===== config.mk =====
export PLATFORM = ihp-sg13g2
export DESIGN_NAME = wishbone_arbiter_flat
export DESIGN_NICKNAME = d
export VERILOG_FILES = /design/src/rtl/wb_arb_pkg.sv /design/src/rtl/wishbone_if.sv /design/src/rtl/wb_arb_watchdog.sv /design/src/rtl/wishbone_arbiter.sv /design/src/flat_wrapper.sv
export SDC_FILE = /design/constraint.sdc
export NUM_CORES = 1
export LEC_CHECK = 0
export BUFFER_PORTS_ARGS = -buffer_cell sg13g2_buf_2
export CAP_MARGIN = 20
export CORE_ASPECT_RATIO = 0.8
export CORE_UTILIZATION = 29
export CTS_CLUSTER_DIAMETER = 60
export DETAILED_ROUTE_END_ITERATION = 6
export HOLD_SLACK_MARGIN = 0.12
export PLACE_DENSITY = 0.87
export SLEW_MARGIN = 20
export SYNTH_ARGS = -nofsm -noshare
export SYNTH_HDL_FRONTEND = slang
export SYNTH_SLANG_ARGS = --single-unit

===== constraint.sdc =====
create_clock -name clk -period 1.1 [get_ports clk]
set_clock_uncertainty 0.15 [all_clocks]
set_input_delay 0.165 -clock clk [delete_from_list [all_inputs] [get_ports clk]]
set_output_delay 0.165 -clock clk [all_outputs]
set_load 0.01 [all_outputs]

===== src/rtl/wb_arb_pkg.sv =====
// Shared types and constants for the two-master Wishbone arbiter and its watchdog.
package wb_arb_pkg;

    localparam int unsigned WDT_W        = 16;
    localparam logic [31:0] TIMEOUT_DATA = 32'hDEAD_BEEF;

    // Encoding doubles as the one-hot grant vector.
    typedef enum logic [1:0] {
        IDLE     = 2'b00,
        GRANT_M0 = 2'b01,
        GRANT_M1 = 2'b10
    } arb_state_t;

    function automatic arb_state_t arb_pick(logic cyc0, logic cyc1, logic last_grant,
                                            logic round_robin);
        if (cyc0 && cyc1) begin
            return (round_robin && !last_grant) ? GRANT_M1 : GRANT_M0;
        end else if (cyc0) begin
            return GRANT_M0;
        end else if (cyc1) begin
            return GRANT_M1;
        end
        return IDLE;
    endfunction

endpackage


===== src/rtl/wishbone_if.sv =====
// Wishbone classic bus bundle; master modport drives the request, slave modport responds.
interface wishbone_if;

    logic        cyc;
    logic        stb;
    logic        we;
    logic [31:0] adr;
    logic [3:0]  sel;
    logic [31:0] dat_w;
    logic [31:0] dat_r;
    logic        ack;

    modport master (output cyc, stb, we, adr, sel, dat_w, input dat_r, ack);
    modport slave  (input cyc, stb, we, adr, sel, dat_w, output dat_r, ack);

endinterface


===== src/rtl/wb_arb_watchdog.sv =====
// Stall counter for the granted strobe; pulses expire once TIMEOUT_CYCLES stalled cycles elapse.
module wb_arb_watchdog
    import wb_arb_pkg::*;
#(
    parameter int unsigned TIMEOUT_CYCLES = 255
) (
    input  logic clk,
    input  logic reset,
    input  logic stb,
    input  logic ack,
    input  logic clr,
    output logic expire
);

    localparam logic [WDT_W-1:0] Limit = WDT_W'(TIMEOUT_CYCLES);

    logic [WDT_W-1:0] cnt_q, cnt_d;

    // A real ack always beats the watchdog.
    assign expire = stb && !ack && (cnt_q >= Limit);

    always_comb begin
        cnt_d = cnt_q;
        if (clr || ack || expire) begin
            cnt_d = '0;
        end else if (stb && (cnt_q != '1)) begin
            cnt_d = cnt_q + 1'b1;
        end
    end

    always_ff @(posedge clk or posedge reset) begin
        if (reset) begin
            cnt_q <= '0;
        end else begin
            cnt_q <= cnt_d;
        end
    end

endmodule


===== src/rtl/wishbone_arbiter.sv =====
// Two-master to one-slave Wishbone classic arbiter, grant held for a whole cyc.
// Define ARB_TIMEOUT_EN to build the watchdog that terminates unacknowledged strobes.
module wishbone_arbiter
    import wb_arb_pkg::*;
#(
    parameter int unsigned ROUND_ROBIN    = 1,
    parameter int unsigned TIMEOUT_CYCLES = 255
) (
    input  logic       clk,
    input  logic       reset,
    wishbone_if.slave  wb_m0,
    wishbone_if.slave  wb_m1,
    wishbone_if.master wb_s,
    output logic [1:0] gnt,
    output logic       timeout_flag
);

    arb_state_t state_q, state_d;
    logic       last_grant_q, last_grant_d;
    logic       sel_cyc;
    logic       sel_stb;
    logic       expire;

    if (TIMEOUT_CYCLES < 1 || TIMEOUT_CYCLES > 65535) begin : g_bad_timeout
        $error("TIMEOUT_CYCLES must be within 1..65535");
    end

    always_comb begin
        state_d      = state_q;
        last_grant_d = last_grant_q;
        unique case (state_q)
            GRANT_M0: begin
                if (!wb_m0.cyc) begin
                    state_d = arb_pick(wb_m0.cyc, wb_m1.cyc, last_grant_q, ROUND_ROBIN != 0);
                end
            end
            GRANT_M1: begin
                if (!wb_m1.cyc) begin
                    state_d = arb_pick(wb_m0.cyc, wb_m1.cyc, last_grant_q, ROUND_ROBIN != 0);
                end
            end
            default: state_d = arb_pick(wb_m0.cyc, wb_m1.cyc, last_grant_q, ROUND_ROBIN != 0);
        endcase
        if ((state_d != state_q) && (state_d != IDLE)) begin
            last_grant_d = (state_d == GRANT_M1);
        end
    end

    always_ff @(posedge clk or posedge reset) begin
        if (reset) begin
            state_q      <= IDLE;
            last_grant_q <= 1'b1;
        end else begin
            state_q      <= state_d;
            last_grant_q <= last_grant_d;
        end
    end

    assign gnt = state_q;

    // Kept apart from the bus mux so the watchdog sees the raw strobe.
    always_comb begin
        sel_cyc = 1'b0;
        sel_stb = 1'b0;
        unique case (state_q)
            GRANT_M0: begin
                sel_cyc = wb_m0.cyc;
                sel_stb = wb_m0.stb;
            end
            GRANT_M1: begin
                sel_cyc = wb_m1.cyc;
                sel_stb = wb_m1.stb;
            end
            default: ;
        endcase
    end

    always_comb begin
        wb_s.cyc    = 1'b0;
        wb_s.stb    = 1'b0;
        wb_s.we     = 1'b0;
        wb_s.adr    = '0;
        wb_s.sel    = '0;
        wb_s.dat_w  = '0;
        wb_m0.ack   = 1'b0;
        wb_m0.dat_r = '0;
        wb_m1.ack   = 1'b0;
        wb_m1.dat_r = '0;
        unique case (state_q)
            GRANT_M0: begin
                wb_s.cyc    = wb_m0.cyc;
                wb_s.stb    = wb_m0.stb && !expire;
                wb_s.we     = wb_m0.we;
                wb_s.adr    = wb_m0.adr;
                wb_s.sel    = wb_m0.sel;
                wb_s.dat_w  = wb_m0.dat_w;
                wb_m0.ack   = wb_s.ack || expire;
                wb_m0.dat_r = expire ? TIMEOUT_DATA : wb_s.dat_r;
            end
            GRANT_M1: begin
                wb_s.cyc    = wb_m1.cyc;
                wb_s.stb    = wb_m1.stb && !expire;
                wb_s.we     = wb_m1.we;
                wb_s.adr    = wb_m1.adr;
                wb_s.sel    = wb_m1.sel;
                wb_s.dat_w  = wb_m1.dat_w;
                wb_m1.ack   = wb_s.ack || expire;
                wb_m1.dat_r = expire ? TIMEOUT_DATA : wb_s.dat_r;
            end
            default: ;
        endcase
    end

`ifdef ARB_TIMEOUT_EN
    logic timeout_flag_q;

    wb_arb_watchdog #(
        .TIMEOUT_CYCLES(TIMEOUT_CYCLES)
    ) u_watchdog (
        .clk   (clk),
        .reset (reset),
        .stb   (sel_stb),
        .ack   (wb_s.ack),
        .clr   (!sel_cyc),
        .expire(expire)
    );

    always_ff @(posedge clk or posedge reset) begin
        if (reset) begin
            timeout_flag_q <= 1'b0;
        end else if (expire) begin
            timeout_flag_q <= 1'b1;
        end
    end

    assign timeout_flag = timeout_flag_q;
`else
    assign expire       = 1'b0;
    assign timeout_flag = 1'b0;
`endif

endmodule


===== src/flat_wrapper.sv =====
// flat-port wrapper written by rule: the top's interface ports become plain ports
module wishbone_arbiter_flat import wb_arb_pkg::*;
#(
    parameter int unsigned ROUND_ROBIN    = 1,
    parameter int unsigned TIMEOUT_CYCLES = 255
)
  (clk, reset, gnt, timeout_flag, wb_m0_cyc, wb_m0_stb, wb_m0_we, wb_m0_adr, wb_m0_sel, wb_m0_dat_w, wb_m0_dat_r, wb_m0_ack, wb_m1_cyc, wb_m1_stb, wb_m1_we, wb_m1_adr, wb_m1_sel, wb_m1_dat_w, wb_m1_dat_r, wb_m1_ack, wb_s_cyc, wb_s_stb, wb_s_we, wb_s_adr, wb_s_sel, wb_s_dat_w, wb_s_dat_r, wb_s_ack);
  wishbone_if wb_m0_i ();
  wishbone_if wb_m1_i ();
  wishbone_if wb_s_i ();
  input  logic clk;
  input  logic reset;
  output logic [1:0] gnt;
  output logic timeout_flag;
  input wire logic [$bits(wb_m0_i.cyc)-1:0] wb_m0_cyc;
  input wire logic [$bits(wb_m0_i.stb)-1:0] wb_m0_stb;
  input wire logic [$bits(wb_m0_i.we)-1:0] wb_m0_we;
  input wire logic [$bits(wb_m0_i.adr)-1:0] wb_m0_adr;
  input wire logic [$bits(wb_m0_i.sel)-1:0] wb_m0_sel;
  input wire logic [$bits(wb_m0_i.dat_w)-1:0] wb_m0_dat_w;
  output wire logic [$bits(wb_m0_i.dat_r)-1:0] wb_m0_dat_r;
  output wire logic [$bits(wb_m0_i.ack)-1:0] wb_m0_ack;
  input wire logic [$bits(wb_m1_i.cyc)-1:0] wb_m1_cyc;
  input wire logic [$bits(wb_m1_i.stb)-1:0] wb_m1_stb;
  input wire logic [$bits(wb_m1_i.we)-1:0] wb_m1_we;
  input wire logic [$bits(wb_m1_i.adr)-1:0] wb_m1_adr;
  input wire logic [$bits(wb_m1_i.sel)-1:0] wb_m1_sel;
  input wire logic [$bits(wb_m1_i.dat_w)-1:0] wb_m1_dat_w;
  output wire logic [$bits(wb_m1_i.dat_r)-1:0] wb_m1_dat_r;
  output wire logic [$bits(wb_m1_i.ack)-1:0] wb_m1_ack;
  output wire logic [$bits(wb_s_i.cyc)-1:0] wb_s_cyc;
  output wire logic [$bits(wb_s_i.stb)-1:0] wb_s_stb;
  output wire logic [$bits(wb_s_i.we)-1:0] wb_s_we;
  output wire logic [$bits(wb_s_i.adr)-1:0] wb_s_adr;
  output wire logic [$bits(wb_s_i.sel)-1:0] wb_s_sel;
  output wire logic [$bits(wb_s_i.dat_w)-1:0] wb_s_dat_w;
  input wire logic [$bits(wb_s_i.dat_r)-1:0] wb_s_dat_r;
  input wire logic [$bits(wb_s_i.ack)-1:0] wb_s_ack;
  assign wb_m0_i.cyc = wb_m0_cyc;
  assign wb_m0_i.stb = wb_m0_stb;
  assign wb_m0_i.we = wb_m0_we;
  assign wb_m0_i.adr = wb_m0_adr;
  assign wb_m0_i.sel = wb_m0_sel;
  assign wb_m0_i.dat_w = wb_m0_dat_w;
  assign wb_m0_dat_r = wb_m0_i.dat_r;
  assign wb_m0_ack = wb_m0_i.ack;
  assign wb_m1_i.cyc = wb_m1_cyc;
  assign wb_m1_i.stb = wb_m1_stb;
  assign wb_m1_i.we = wb_m1_we;
  assign wb_m1_i.adr = wb_m1_adr;
  assign wb_m1_i.sel = wb_m1_sel;
  assign wb_m1_i.dat_w = wb_m1_dat_w;
  assign wb_m1_dat_r = wb_m1_i.dat_r;
  assign wb_m1_ack = wb_m1_i.ack;
  assign wb_s_cyc = wb_s_i.cyc;
  assign wb_s_stb = wb_s_i.stb;
  assign wb_s_we = wb_s_i.we;
  assign wb_s_adr = wb_s_i.adr;
  assign wb_s_sel = wb_s_i.sel;
  assign wb_s_dat_w = wb_s_i.dat_w;
  assign wb_s_i.dat_r = wb_s_dat_r;
  assign wb_s_i.ack = wb_s_ack;
  wishbone_arbiter #(.ROUND_ROBIN(ROUND_ROBIN), .TIMEOUT_CYCLES(TIMEOUT_CYCLES)) u_core (.clk(clk), .reset(reset), .wb_m0(wb_m0_i), .wb_m1(wb_m1_i), .wb_s(wb_s_i), .gnt(gnt), .timeout_flag(timeout_flag));
endmodule

==> flow_metrics.env, run 1 <==
export IMPL_combPwrFrac=0.864
export IMPL_globalRoute_totalOverflow=0
export IMPL_synth_warnings=1
export IMPL_worstSetupPathType="register to output port"
export IMPL_yosys_register_bits=3
export IMPL_grt_antenna_before_repair=0
export IMPL_drt_pass1_iter_count=4
export IMPL_min_period_ns=1.36
export IMPL_hold_class="register to register"
export IMPL_clock_root_buffer="sg13g2_buf_4"
export IMPL_route_metal4_wl_um=1350
export IMPL_io_pins=317
export IMPL_power_share_clock=0.057
export IMPL_rows=21
export IMPL_placeableCoreArea_sq_um=8230
export IMPL_worst_rel_slew_slack=0.931
export IMPL_fill_cells=327
export IMPL_run_status="finished, violations left"
export IMPL_wl_per_cell_um=29.8
export IMPL_n_antenna_cell=0
export IMPL_worstPathMaxFanout=7
export IMPL_total_die_area_sq_um=16500
export IMPL_synth_cell_type_count=16
export IMPL_cts_sinks=3
export IMPL_unrepaired_setup_endpoints_after_global_routing="yes"
export IMPL_tritoncts="done"
export IMPL_synth_net_count=432
export IMPL_ir_drop_v=0.00688
export IMPL_synth_commonest_cells="sg13g2_inv_1, sg13g2_a22oi_1, sg13g2_and2_1, sg13g2_buf_8"
export IMPL_synthDominantCellAreaShare=0.306
export IMPL_timing_critical_path_cells="buf_2 -> nor2b_2 -> buf_1 -> buf_8 -> a22oi_1 -> inv_1 -> buf_2"
export IMPL_detail_route_wirelength_metal2_um=9300
export IMPL_min_delay_start="u_core.last_grant_q"
export IMPL_place_congestion=0.616
export IMPL_syn_avg_cell_area_sq_um=9.90
export IMPL_worst_r2r_setup_slack_ns=-0.06
export IMPL_cap_violations=0
export IMPL_overall_via_count_from_detail_route=3320
export IMPL_top_layer_used="Metal5"
export IMPL_first_global_vias=2997
export IMPL_violations="setup timing"
export IMPL_pin_count_of_the_biggest_net_entering_global_routing=9
export IMPL_route_detailed_vias_per_inst=5.36
export IMPL_data_required_time_of_the_worst_path_ns=0.78
export IMPL_post_route_cells_drive_above_1_share=0.606
export IMPL_worst_hold_path_endpoint="u_core.last_grant_q"
export IMPL_leak_pwr_uw=0.199
export IMPL_drt_antenna_violating_nets=0
export IMPL_regToRegEndpoint="u_core.last_grant_q"
export IMPL_final_nets=797
export IMPL_timing_hold_worst_path_depth=2
export IMPL_regToRegStartpoint="u_core.gnt[1]"
export IMPL_area_growth_syn_to_layout_pct=161
export IMPL_critPathSlowestCell="sg13g2_dfrbpq_2"
export IMPL_critPathMaxStageDelay_ns=0.19
export IMPL_mappedNetlistArea_sq_um=2520
export IMPL_synth_yosys_chip_area_sq_um=2520
export IMPL_max_clock_path_buffers=2
export IMPL_drc_markers=0
export IMPL_fmax_mhz=736
export IMPL_die_h_um=118
export IMPL_wl_um=18400
export IMPL_multi_input_area_sq_um=1510
export IMPL_fanout_violations=0
export IMPL_seq_area_sq_um=151
export IMPL_cts_htree_levels=1
export IMPL_layout_setup_ws_ns=-0.258
export IMPL_path_common_cell="sg13g2_buf_2"
export IMPL_groute_usage_overall=0.131
export IMPL_syn_inst=255
export IMPL_endpoint_type_of_the_worst_setup_path="output port"
export IMPL_hold_ws_ns=0.194
export IMPL_nWellTaps=0
export IMPL_cts_buf_count=3
export IMPL_internal_power_uw=1530
export IMPL_synthMostInstantiatedCell="sg13g2_inv_1"
export IMPL_post_dp_hpwl_um=14900
export IMPL_timing_final_setup_violations=138
export IMPL_placement_io_buffers=315
export IMPL_clk_transition_reported_paths_ns=0.03
export IMPL_wl_metal3_um=7760
export IMPL_ff2ff_path_depth=6
export IMPL_netlist_top_cells_area="sg13g2_a22oi_1, sg13g2_and2_1, sg13g2_inv_1"
export IMPL_synth_area_leader_cell="sg13g2_a22oi_1"
export IMPL_count_of_routing_violations_after_the_opening_detailed_route_iteration=285
export IMPL_share_seq_of_total_power=0.080
export IMPL_timing_final_max_slew_violations=0
export IMPL_yosys_most_used_dff="sg13g2_dfrbpq_1"
export IMPL_initial_utilization=0.307
export IMPL_p_sw_uw=964
export IMPL_clock_latency_ns=0.15
export IMPL_worst_slew_pin_slew_ns=0.173
export IMPL_layout_worst_path_cycle_share=1.23
export IMPL_report_final_hold_viol_count=0
export IMPL_critical_path_arrival_ns=1.04
export IMPL_worstSetupStartpointType="register"
export IMPL_power_switching_fraction=0.386
export IMPL_cellPowerDensity_nw_per_um2=380
export IMPL_first_pass_grt_wire_length_um=23800
export IMPL_power_total_uw=2500
export IMPL_yosysSeqAreaShare=0.0583
export IMPL_die_width_um=139
==> metal layers <==
| metal | vias up | track usage |
|---|---|---|
| Metal2 | 1533 | 0.344 |
| Metal4 | 4 | 0 |
| Metal5 | - | 0 |
| Metal3 | 231 | 0.197 |
| Metal1 | 1552 | - |
==> stage by stage <==
stage / instance area (sq um) / instances / utilization / TNS, ns / setup slack, ns
after floorplan: 2520 / 255 / - / 0 / 0.0603
after global placement: 5640 / 599 / 0.685 / -0.489 / -0.0330
after detailed placement: 5640 / 599 / 0.685 / -3.95 / -0.0792
after CTS: 6270 / 616 / 0.762 / -20.92 / -0.194
after global routing: 6580 / 619 / 0.799 / -32.48 / -0.298
final: 6580 / 619 / 0.799 / -25.59 / -0.258
==> sequential cells by signal, indices dropped and copies added, names as in the netlist <==
register             cells
u_core.gnt               2
u_core.last_grant_q      1
==> layout by cell type (no fill, tap or decap) <==
cell / count
sg13g2_dfrbpq_1: 1
sg13g2_and2_1: 66
sg13g2_buf_8: 34
sg13g2_nor2b_2: 2
sg13g2_buf_1: 14
sg13g2_a21oi_1: 4
sg13g2_buf_16: 13
sg13g2_nand2b_1: 3
sg13g2_dfrbpq_2: 2
sg13g2_dlygate4sd3_1: 3
sg13g2_nor2_1: 2
sg13g2_a221oi_1: 1
sg13g2_buf_4: 3
sg13g2_o21ai_1: 2
sg13g2_tielo: 1
sg13g2_inv_1: 76
sg13g2_a22oi_1: 71
sg13g2_buf_2: 321
==> cell families (layout without fill, tap and decap cells) <==
| family | count (synthesis) | count (layout) | synth area share |
|---|---|---|---|
| AO/OA/AOI/OAI | 78 | 78 | 0.333 |
| buffers and inverters | 100 | 464 | 0.342 |
| flip-flops | 3 | 3 | 0.0583 |
| other | 1 | 1 | 0.00288 |
| AND/OR/NAND/NOR | 73 | 73 | 0.264 |
==> worst max-delay path, delay by kind of cell, from the launching register on <==
family          cells  cell delay [ns]
compound gates      1             0.09
buf+inv             5             0.47
flops               1             0.19
simple gates        1             0.15
==> repair_timing <==
action                                  CTS  global route
hold buffers                              3             0
setup buffers                            10             6
endpoints found under the setup margin  136           139
pin swaps                                68            30
endpoints found under the hold margin     6             0
gates resized for setup                  45            28
==> power groups by stage <==
stage                     registers, uW  logic (uW)  clock network, uW
after floorplan                     196         785                  0
after global placement              193        1610                  0
after detailed placement            196        1660                  0
after CTS                           197        1940                142
after global routing                202        2280                148
final                               199        2160                142
==> worst max path at each step <==
stage | start | end | slack [ns] | depth (start not counted)
after floorplan | u_core.gnt[0] | wb_s_dat_w[24] | 0.06 | 6
after global placement | u_core.gnt[1] | wb_s_adr[8] | -0.03 | 6
after detailed placement | u_core.gnt[0] | wb_s_dat_w[6] | -0.08 | 6
after CTS | u_core.gnt[1] | wb_s_adr[12] | -0.19 | 7
after global routing | u_core.gnt[0] | wb_s_adr[1] | -0.30 | 6
final | u_core.gnt[1] | wb_s_dat_w[19] | -0.26 | 7
==> area by class of cell <==
class / count / area share
Sequential cell: 3 / 0.0229
Inverter: 75 / 0.0621
Tie cell: 1 / 0.00110
Multi-Input combinational cell: 151 / 0.229
Clock buffer: 3 / 0.00662
Clock inverter: 1 / 0.000828
Timing Repair Buffer: 385 / 0.677
Power figures use the tool's default switching activity.
==> run 2, diff against run 1 <==
--- a/config.mk
+++ b/config.mk
@@ -13,6 +13,7 @@
 export DETAILED_ROUTE_END_ITERATION = 6
 export HOLD_SLACK_MARGIN = 0.12
 export PLACE_DENSITY = 0.87
+export SETUP_SLACK_MARGIN = 0.5
 export SLEW_MARGIN = 20
 export SYNTH_ARGS = -nofsm -noshare
 export SYNTH_HDL_FRONTEND = slang
==> constraint.sdc (replaced) <==
create_clock -name clk -period 1.1 [get_ports clk]
set_clock_uncertainty 0.15 [all_clocks]
set_input_delay 0 -clock clk [delete_from_list [all_inputs] [get_ports clk]]
set_output_delay 0 -clock clk [all_outputs]
set_load 0.01 [all_outputs]
==> run 2 against run 1 <==
Against the previous run:
- the flow finishes with violations (hold timing, setup timing)
- flip-flop and latch count unchanged
- global-route usage decreased by 0.28 points
- worst hold slack worse by 0.33 ns
- combinational power shrank 4%
- maximum frequency is 15% higher
- highest routed layer unchanged
- register-to-register slack improved by 0.18 ns
- setup slack better by 0.18 ns
- via count fell by 4.6%
- power fell by 3.3%
- sequential power is essentially flat
==> flow_metrics.env, run 2 (same netlist as run 1, synthesis figures left out) <==
export IMPL_first_pass_grt_wire_length_um=23300
export IMPL_layout_setup_ws_ns=-0.0777
export IMPL_mostFrequentLayoutCells="sg13g2_buf_2, sg13g2_inv_1, sg13g2_a22oi_1, sg13g2_and2_1, sg13g2_buf_8"
export IMPL_overall_via_count_from_detail_route=3168
export IMPL_first_global_vias=2851
export IMPL_internal_power_uw=1480
export IMPL_post_route_cells_drive_above_1_share=0.608
export IMPL_post_dp_hpwl_um=14300
export IMPL_io_pins=317
export IMPL_globalRoute_totalOverflow=0
export IMPL_critical_path_arrival_ns=1.03
export IMPL_placement_io_buffers=315
export IMPL_route_detailed_vias_per_inst=5.24
export IMPL_worst_r2r_setup_slack_ns=0.12
export IMPL_max_clock_path_buffers=2
export IMPL_final_nets=783
export IMPL_initial_utilization=0.307
export IMPL_fanout_violations=0
export IMPL_total_die_area_sq_um=16500
export IMPL_drc_markers=0
export IMPL_data_required_time_of_the_worst_path_ns=0.95
export IMPL_worst_rel_slew_slack=0.950
export IMPL_power_switching_fraction=0.386
export IMPL_worstPathMaxFanout=8
export IMPL_largest_register_ffs=2
export IMPL_hold_ws_ns=-0.136
export IMPL_area_growth_syn_to_layout_pct=155
export IMPL_p_sw_uw=931
export IMPL_placeableCoreArea_sq_um=8230
export IMPL_clock_root_buffer="sg13g2_buf_4"
export IMPL_share_seq_of_total_power=0.082
export IMPL_timing_setup_tns_ns=-1.17
export IMPL_cts_htree_levels=1
export IMPL_cts_sinks=3
export IMPL_final_common_cell="sg13g2_buf_2"
export IMPL_fmax_mhz=849
export IMPL_unrepaired_setup_endpoints_after_global_routing="yes"
export IMPL_rows=21
export IMPL_n_antenna_cell=0
export IMPL_worstSetupStartpointType="register"
export IMPL_leak_pwr_uw=0.202
export IMPL_combPwrFrac=0.861
export IMPL_worst_slew_pin_slew_ns=0.125
export IMPL_die_h_um=118
export IMPL_drt_antenna_violating_nets=0
export IMPL_drt_pass1_iter_count=4
export IMPL_timing_final_setup_violations=41
export IMPL_place_ws_ns=0.0861
export IMPL_clk_transition_reported_paths_ns=0.03
export IMPL_tritoncts="done"
export IMPL_cts_buf_count=3
export IMPL_min_period_ns=1.18
export IMPL_pin_count_of_the_biggest_net_entering_global_routing=9
export IMPL_groute_usage_overall=0.128
export IMPL_endpoint_type_of_the_worst_setup_path="output port"
export IMPL_hold_class="primary input to register"
export IMPL_cellPowerDensity_nw_per_um2=376
export IMPL_place_congestion=0.648
export IMPL_wl_per_cell_um=29.8
export IMPL_violations="hold timing, setup timing"
export IMPL_cap_violations=0
export IMPL_nWellTaps=0
export IMPL_clock_latency_ns=0.15
export IMPL_worstSetupPathType="register to output port"
export IMPL_power_share_clock=0.058
export IMPL_grt_antenna_before_repair=0
export IMPL_timing_final_max_slew_violations=0
export IMPL_count_of_routing_violations_after_the_opening_detailed_route_iteration=240
export IMPL_wl_um=18000
export IMPL_report_final_hold_viol_count=6
export IMPL_layout_worst_path_cycle_share=1.07
export IMPL_run_status="finished, violations left"
export IMPL_ir_drop_v=0.00519
export IMPL_die_width_um=139
==> run 2: through the flow <==
stage / instances / hold WS [ns] / power (uW) / instance area, sq um / util
floorplan: 255 / -0.0752 / 1030 / 2640 / -
finish: 605 / -0.136 / 2410 / 6430 / 0.781
CTS: 600 / -0.140 / 2190 / 6100 / 0.741
detailed placement: 588 / 0.0193 / 1710 / 5380 / 0.654
global route: 605 / -0.127 / 2550 / 6430 / 0.781
global placement: 588 / 0.0140 / 1670 / 5380 / 0.654
==> run 2: timing repair <==
| item | CTS | global route |
|---|---|---|
| pin swaps | 35 | 23 |
| setup endpoints to repair | 142 | 142 |
| setup buffers | 8 | 5 |
| resized for setup | 66 | 23 |
| endpoints found under the hold margin | 143 | 135 |
==> run 2: power groups by stage <==
stage,Combinational [uW],Clock (uW),Sequential (uW)
6_report,2080,139,197
2_1_floorplan,834,0,199
3_5_place_dp,1510,0,200
3_3_place_gp,1470,0,199
5_1_grt,2200,147,200
4_1_cts,1850,140,196
==> run 2: metal layers <==
layer / routed length [um] / vias up / share of wire / track usage
Metal1: - / 1524 / - / -
Metal4: 1300 / 4 / 0.072 / 0.00657
Metal3: 7990 / 179 / 0.44 / 0.195
Metal5: 18 / - / 0.0010 / 0
Metal2: 8700 / 1461 / 0.48 / 0.327
==> run 2: critical path: stages (launching register included) <==
cell and delay (ns):
sg13g2_dfrbpq_2 0.19, sg13g2_nor2b_2 0.15, sg13g2_buf_8 0.13, sg13g2_buf_16 0.09, sg13g2_buf_8 0.07, sg13g2_a22oi_1 0.09, sg13g2_inv_1 0.06, sg13g2_buf_2 0.10
==> run 2: area by class of cell <==
class / instances / area [sq um]
timing repair buffer: 371 / 4310
fill: 349 / 1800
multi-input combinational: 151 / 1510
inverter: 75 / 408
sequential: 3 / 151
clock buffer: 3 / 43.5
tie: 1 / 7.26
clock inverter: 1 / 5.44
==> run 2: worst paths after layout <==
kind,from,to,cells after the start
worst min register to register,u_core.last_grant_q,u_core.last_grant_q,2
worst max-delay path,u_core.gnt[0],wb_s_adr[17],7
max in group asynchronous,reset,u_core.gnt[1],2
worst max register to register,u_core.gnt[0],u_core.last_grant_q,5
worst min-delay path,wb_m1_cyc,u_core.gnt[0],2
min in group asynchronous,reset,u_core.gnt[0],2
==> run 3, diff against run 2 <==
--- a/config.mk
+++ b/config.mk
@@ -7,8 +7,10 @@
 export LEC_CHECK = 0
 export BUFFER_PORTS_ARGS = -buffer_cell sg13g2_buf_2
 export CAP_MARGIN = 20
+export CELL_PAD_IN_SITES_DETAIL_PLACEMENT = 1
+export CELL_PAD_IN_SITES_GLOBAL_PLACEMENT = 1
 export CORE_ASPECT_RATIO = 0.8
-export CORE_UTILIZATION = 29
+export CORE_UTILIZATION = 16
 export CTS_CLUSTER_DIAMETER = 60
 export DETAILED_ROUTE_END_ITERATION = 6
 export HOLD_SLACK_MARGIN = 0.12
==> run 3 against run 2 <==
Against the previous run:
- worst hold slack improved by 0.039 ns
- global-route usage shrank 3.7 points
- clock power increased by 86%
- setup slack improved by 0.039 ns
- final area up 4.9%
- critical endpoint is now wb_s_dat_w[7]
- non-clock buffer count is 5 higher
- the run still ends with hold timing, setup timing unresolved
- final cell count grew 0.83%
- routed wire length increased by 4.8%
- core utilization down 34 points
- flip-flop and latch count stayed put
- maximum frequency up 3.4%
==> flow_metrics.env, run 3 (same netlist as run 1, synthesis figures left out) <==
export IMPL_run_status="finished, violations left"
export IMPL_violations="hold timing, setup timing"
export IMPL_globalRoutemetal2Util=0.239
export IMPL_timing_final_setup_violations=30
export IMPL_timing_critical_path_cells="nor2b_2 -> buf_16 -> buf_16 -> buf_8 -> a22oi_1 -> inv_1 -> buf_2"
export IMPL_place_congestion=0.615
export IMPL_unrepaired_setup_endpoints_after_global_routing="yes"
export IMPL_wl_metal3_um=8010
export IMPL_worst_slew_pin_slew_ns=0.165
export IMPL_nWellTaps=0
export IMPL_power_share_clock=0.096
export IMPL_leak_pwr_uw=0.551
export IMPL_p_sw_uw=981
export IMPL_post_route_cells_drive_above_1_share=0.613
export IMPL_gr_max_usage_layer="Metal2"
export IMPL_final_nets=788
export IMPL_path_common_cell="sg13g2_buf_16"
export IMPL_fmax_mhz=878
export IMPL_post_place_cells=591
export IMPL_wl_per_cell_um=30.9
export IMPL_globalRoute_totalOverflow=0
export IMPL_clock_root_buffer="sg13g2_buf_8"
export IMPL_globalRoutemetal3Util=0.135
export IMPL_endpoint_type_of_the_worst_setup_path="output port"
export IMPL_fanout_violations=0
export IMPL_multi_input_area_sq_um=1520
export IMPL_cts_buf_count=3
export IMPL_rows=29
export IMPL_power_total_uw=2690
export IMPL_area_growth_syn_to_layout_pct=167
export IMPL_groute_usage_overall=0.0911
export IMPL_share_seq_of_total_power=0.075
export IMPL_die_width_um=175
export IMPL_fill_cells=1208
export IMPL_placement_io_buffers=315
export IMPL_cap_violations=0
export IMPL_report_final_hold_viol_count=6
export IMPL_route_detailed_vias_per_inst=4.83
export IMPL_combPwrFrac=0.829
export IMPL_critPathMaxStageDelay_ns=0.19
export IMPL_global_route_usage_metal4=0.00301
export IMPL_data_required_time_of_the_worst_path_ns=0.95
export IMPL_die_h_um=147
export IMPL_tritoncts="done"
export IMPL_route_metal4_wl_um=509
export IMPL_drt_antenna_violating_nets=0
export IMPL_hold_class="primary input to register"
export IMPL_final_common_cell="sg13g2_buf_2"
export IMPL_max_clock_path_buffers=2
export IMPL_count_of_routing_violations_after_the_opening_detailed_route_iteration=207
export IMPL_worstSetupPathType="register to output port"
export IMPL_worst_rel_slew_slack=0.934
export IMPL_power_switching_fraction=0.365
export IMPL_largest_register_ffs=2
export IMPL_ir_drop_v=0.00645
export IMPL_hold_ws_ns=-0.0965
export IMPL_finish_utilization=0.439
export IMPL_mostFrequentLayoutCells="sg13g2_buf_2, sg13g2_inv_1, sg13g2_a22oi_1, sg13g2_and2_1, sg13g2_buf_8"
export IMPL_timing_final_max_slew_violations=0
export IMPL_worstSetupStartpointType="register"
export IMPL_wl_um=18900
export IMPL_worstPathMaxFanout=8
export IMPL_post_dp_hpwl_um=16600
export IMPL_cts_sinks=3
export IMPL_drc_markers=0
export IMPL_clock_latency_ns=0.12
export IMPL_critPathSlowestCell="sg13g2_dfrbpq_2"
export IMPL_detail_route_wirelength_metal2_um=10400
export IMPL_cellPowerDensity_nw_per_um2=399
export IMPL_n_antenna_cell=0
export IMPL_min_period_ns=1.14
export IMPL_cts_htree_levels=1
export IMPL_pin_count_of_the_biggest_net_entering_global_routing=9
export IMPL_seq_area_sq_um=151
export IMPL_layout_setup_ws_ns=-0.0390
export IMPL_total_die_area_sq_um=25800
export IMPL_critical_path_arrival_ns=0.99
export IMPL_initial_utilization=0.164
export IMPL_first_global_vias=3049
export IMPL_clk_transition_reported_paths_ns=0.02
export IMPL_drt_pass1_iter_count=4
export IMPL_first_pass_grt_wire_length_um=26000
export IMPL_grt_antenna_before_repair=0
export IMPL_placeableCoreArea_sq_um=15400
export IMPL_layout_cells_non_filler=610
export IMPL_layout_worst_path_cycle_share=1.04
export IMPL_internal_power_uw=1710
export IMPL_io_pins=317
export IMPL_overall_via_count_from_detail_route=2945
[run 3: cell types whose count changed in the layout (fill, tap and decap cells not counted), sizes merged]
cell  previous run  this run
buf            374       379
[run 3: cell type report]
class                   count  area share
repair buffers            376       0.679
multi-input cells         151       0.225
inverters                  75      0.0605
flip-flops and latches      3      0.0223
clock buffers               3      0.0105
tie cells                   1     0.00108
clock inverters             1    0.000807
[run 3: final timing paths]
kind | startpoint | to | slack (ns) | depth (start not counted)
max | u_core.gnt[0] | wb_s_dat_w[7] | -0.04 | 7
min | wb_m0_cyc | u_core.gnt[1] | -0.1 | 2
max reg2reg | u_core.gnt[0] | u_core.last_grant_q | 0.01 | 4
min reg2reg | u_core.last_grant_q | u_core.last_grant_q | 0.22 | 2
max in group asynchronous | reset | u_core.last_grant_q | 0.79 | 2
min in group asynchronous | reset | u_core.gnt[1] | -0.01 | 2
[run 3: worst max-delay path, delay by kind of cell (launching register included)]
kind                   cells  cell delay, ns
AO/OA/AOI/OAI              1            0.07
AND/OR/NAND/NOR            1            0.19
buffers and inverters      5            0.41
flip-flops                 1            0.19
[run 3: layer usage]
metal,part of all wire,up-vias
Metal3,0.42,73
Metal2,0.55,1341
Metal4,0.027,0
Metal1,-,1531
Metal5,0,-
[run 3: per-stage QoR]
stage	setup slack, ns	hold slack [ns]	TNS [ns]	instance area (sq um)
after detailed placement	-0.00289	0.0239	-0.00289	5480
after CTS	-0.0239	-0.103	-0.189	6410
after global routing	-0.0966	-0.0927	-4.66	6740
after floorplan	0.189	-0.0752	0	2640
final	-0.0390	-0.0965	-0.340	6740
after global placement	0.0819	0.0149	0	5470
[run 3: repair_timing]
item                                   in CTS  in global routing
pin swaps                                  43                 22
endpoints found under the hold margin     142                140
gates resized for setup                    81                 23
setup buffers                              11                  4
setup endpoints to repair                 140                142
[run 3: power groups by stage]
stage,combinational (uW),sequential (uW),clock (uW)
floorplan,834,199,0
global placement,1540,201,0
detailed placement,1600,204,0
CTS,2050,201,261
global route,2370,204,273
finish,2230,201,258
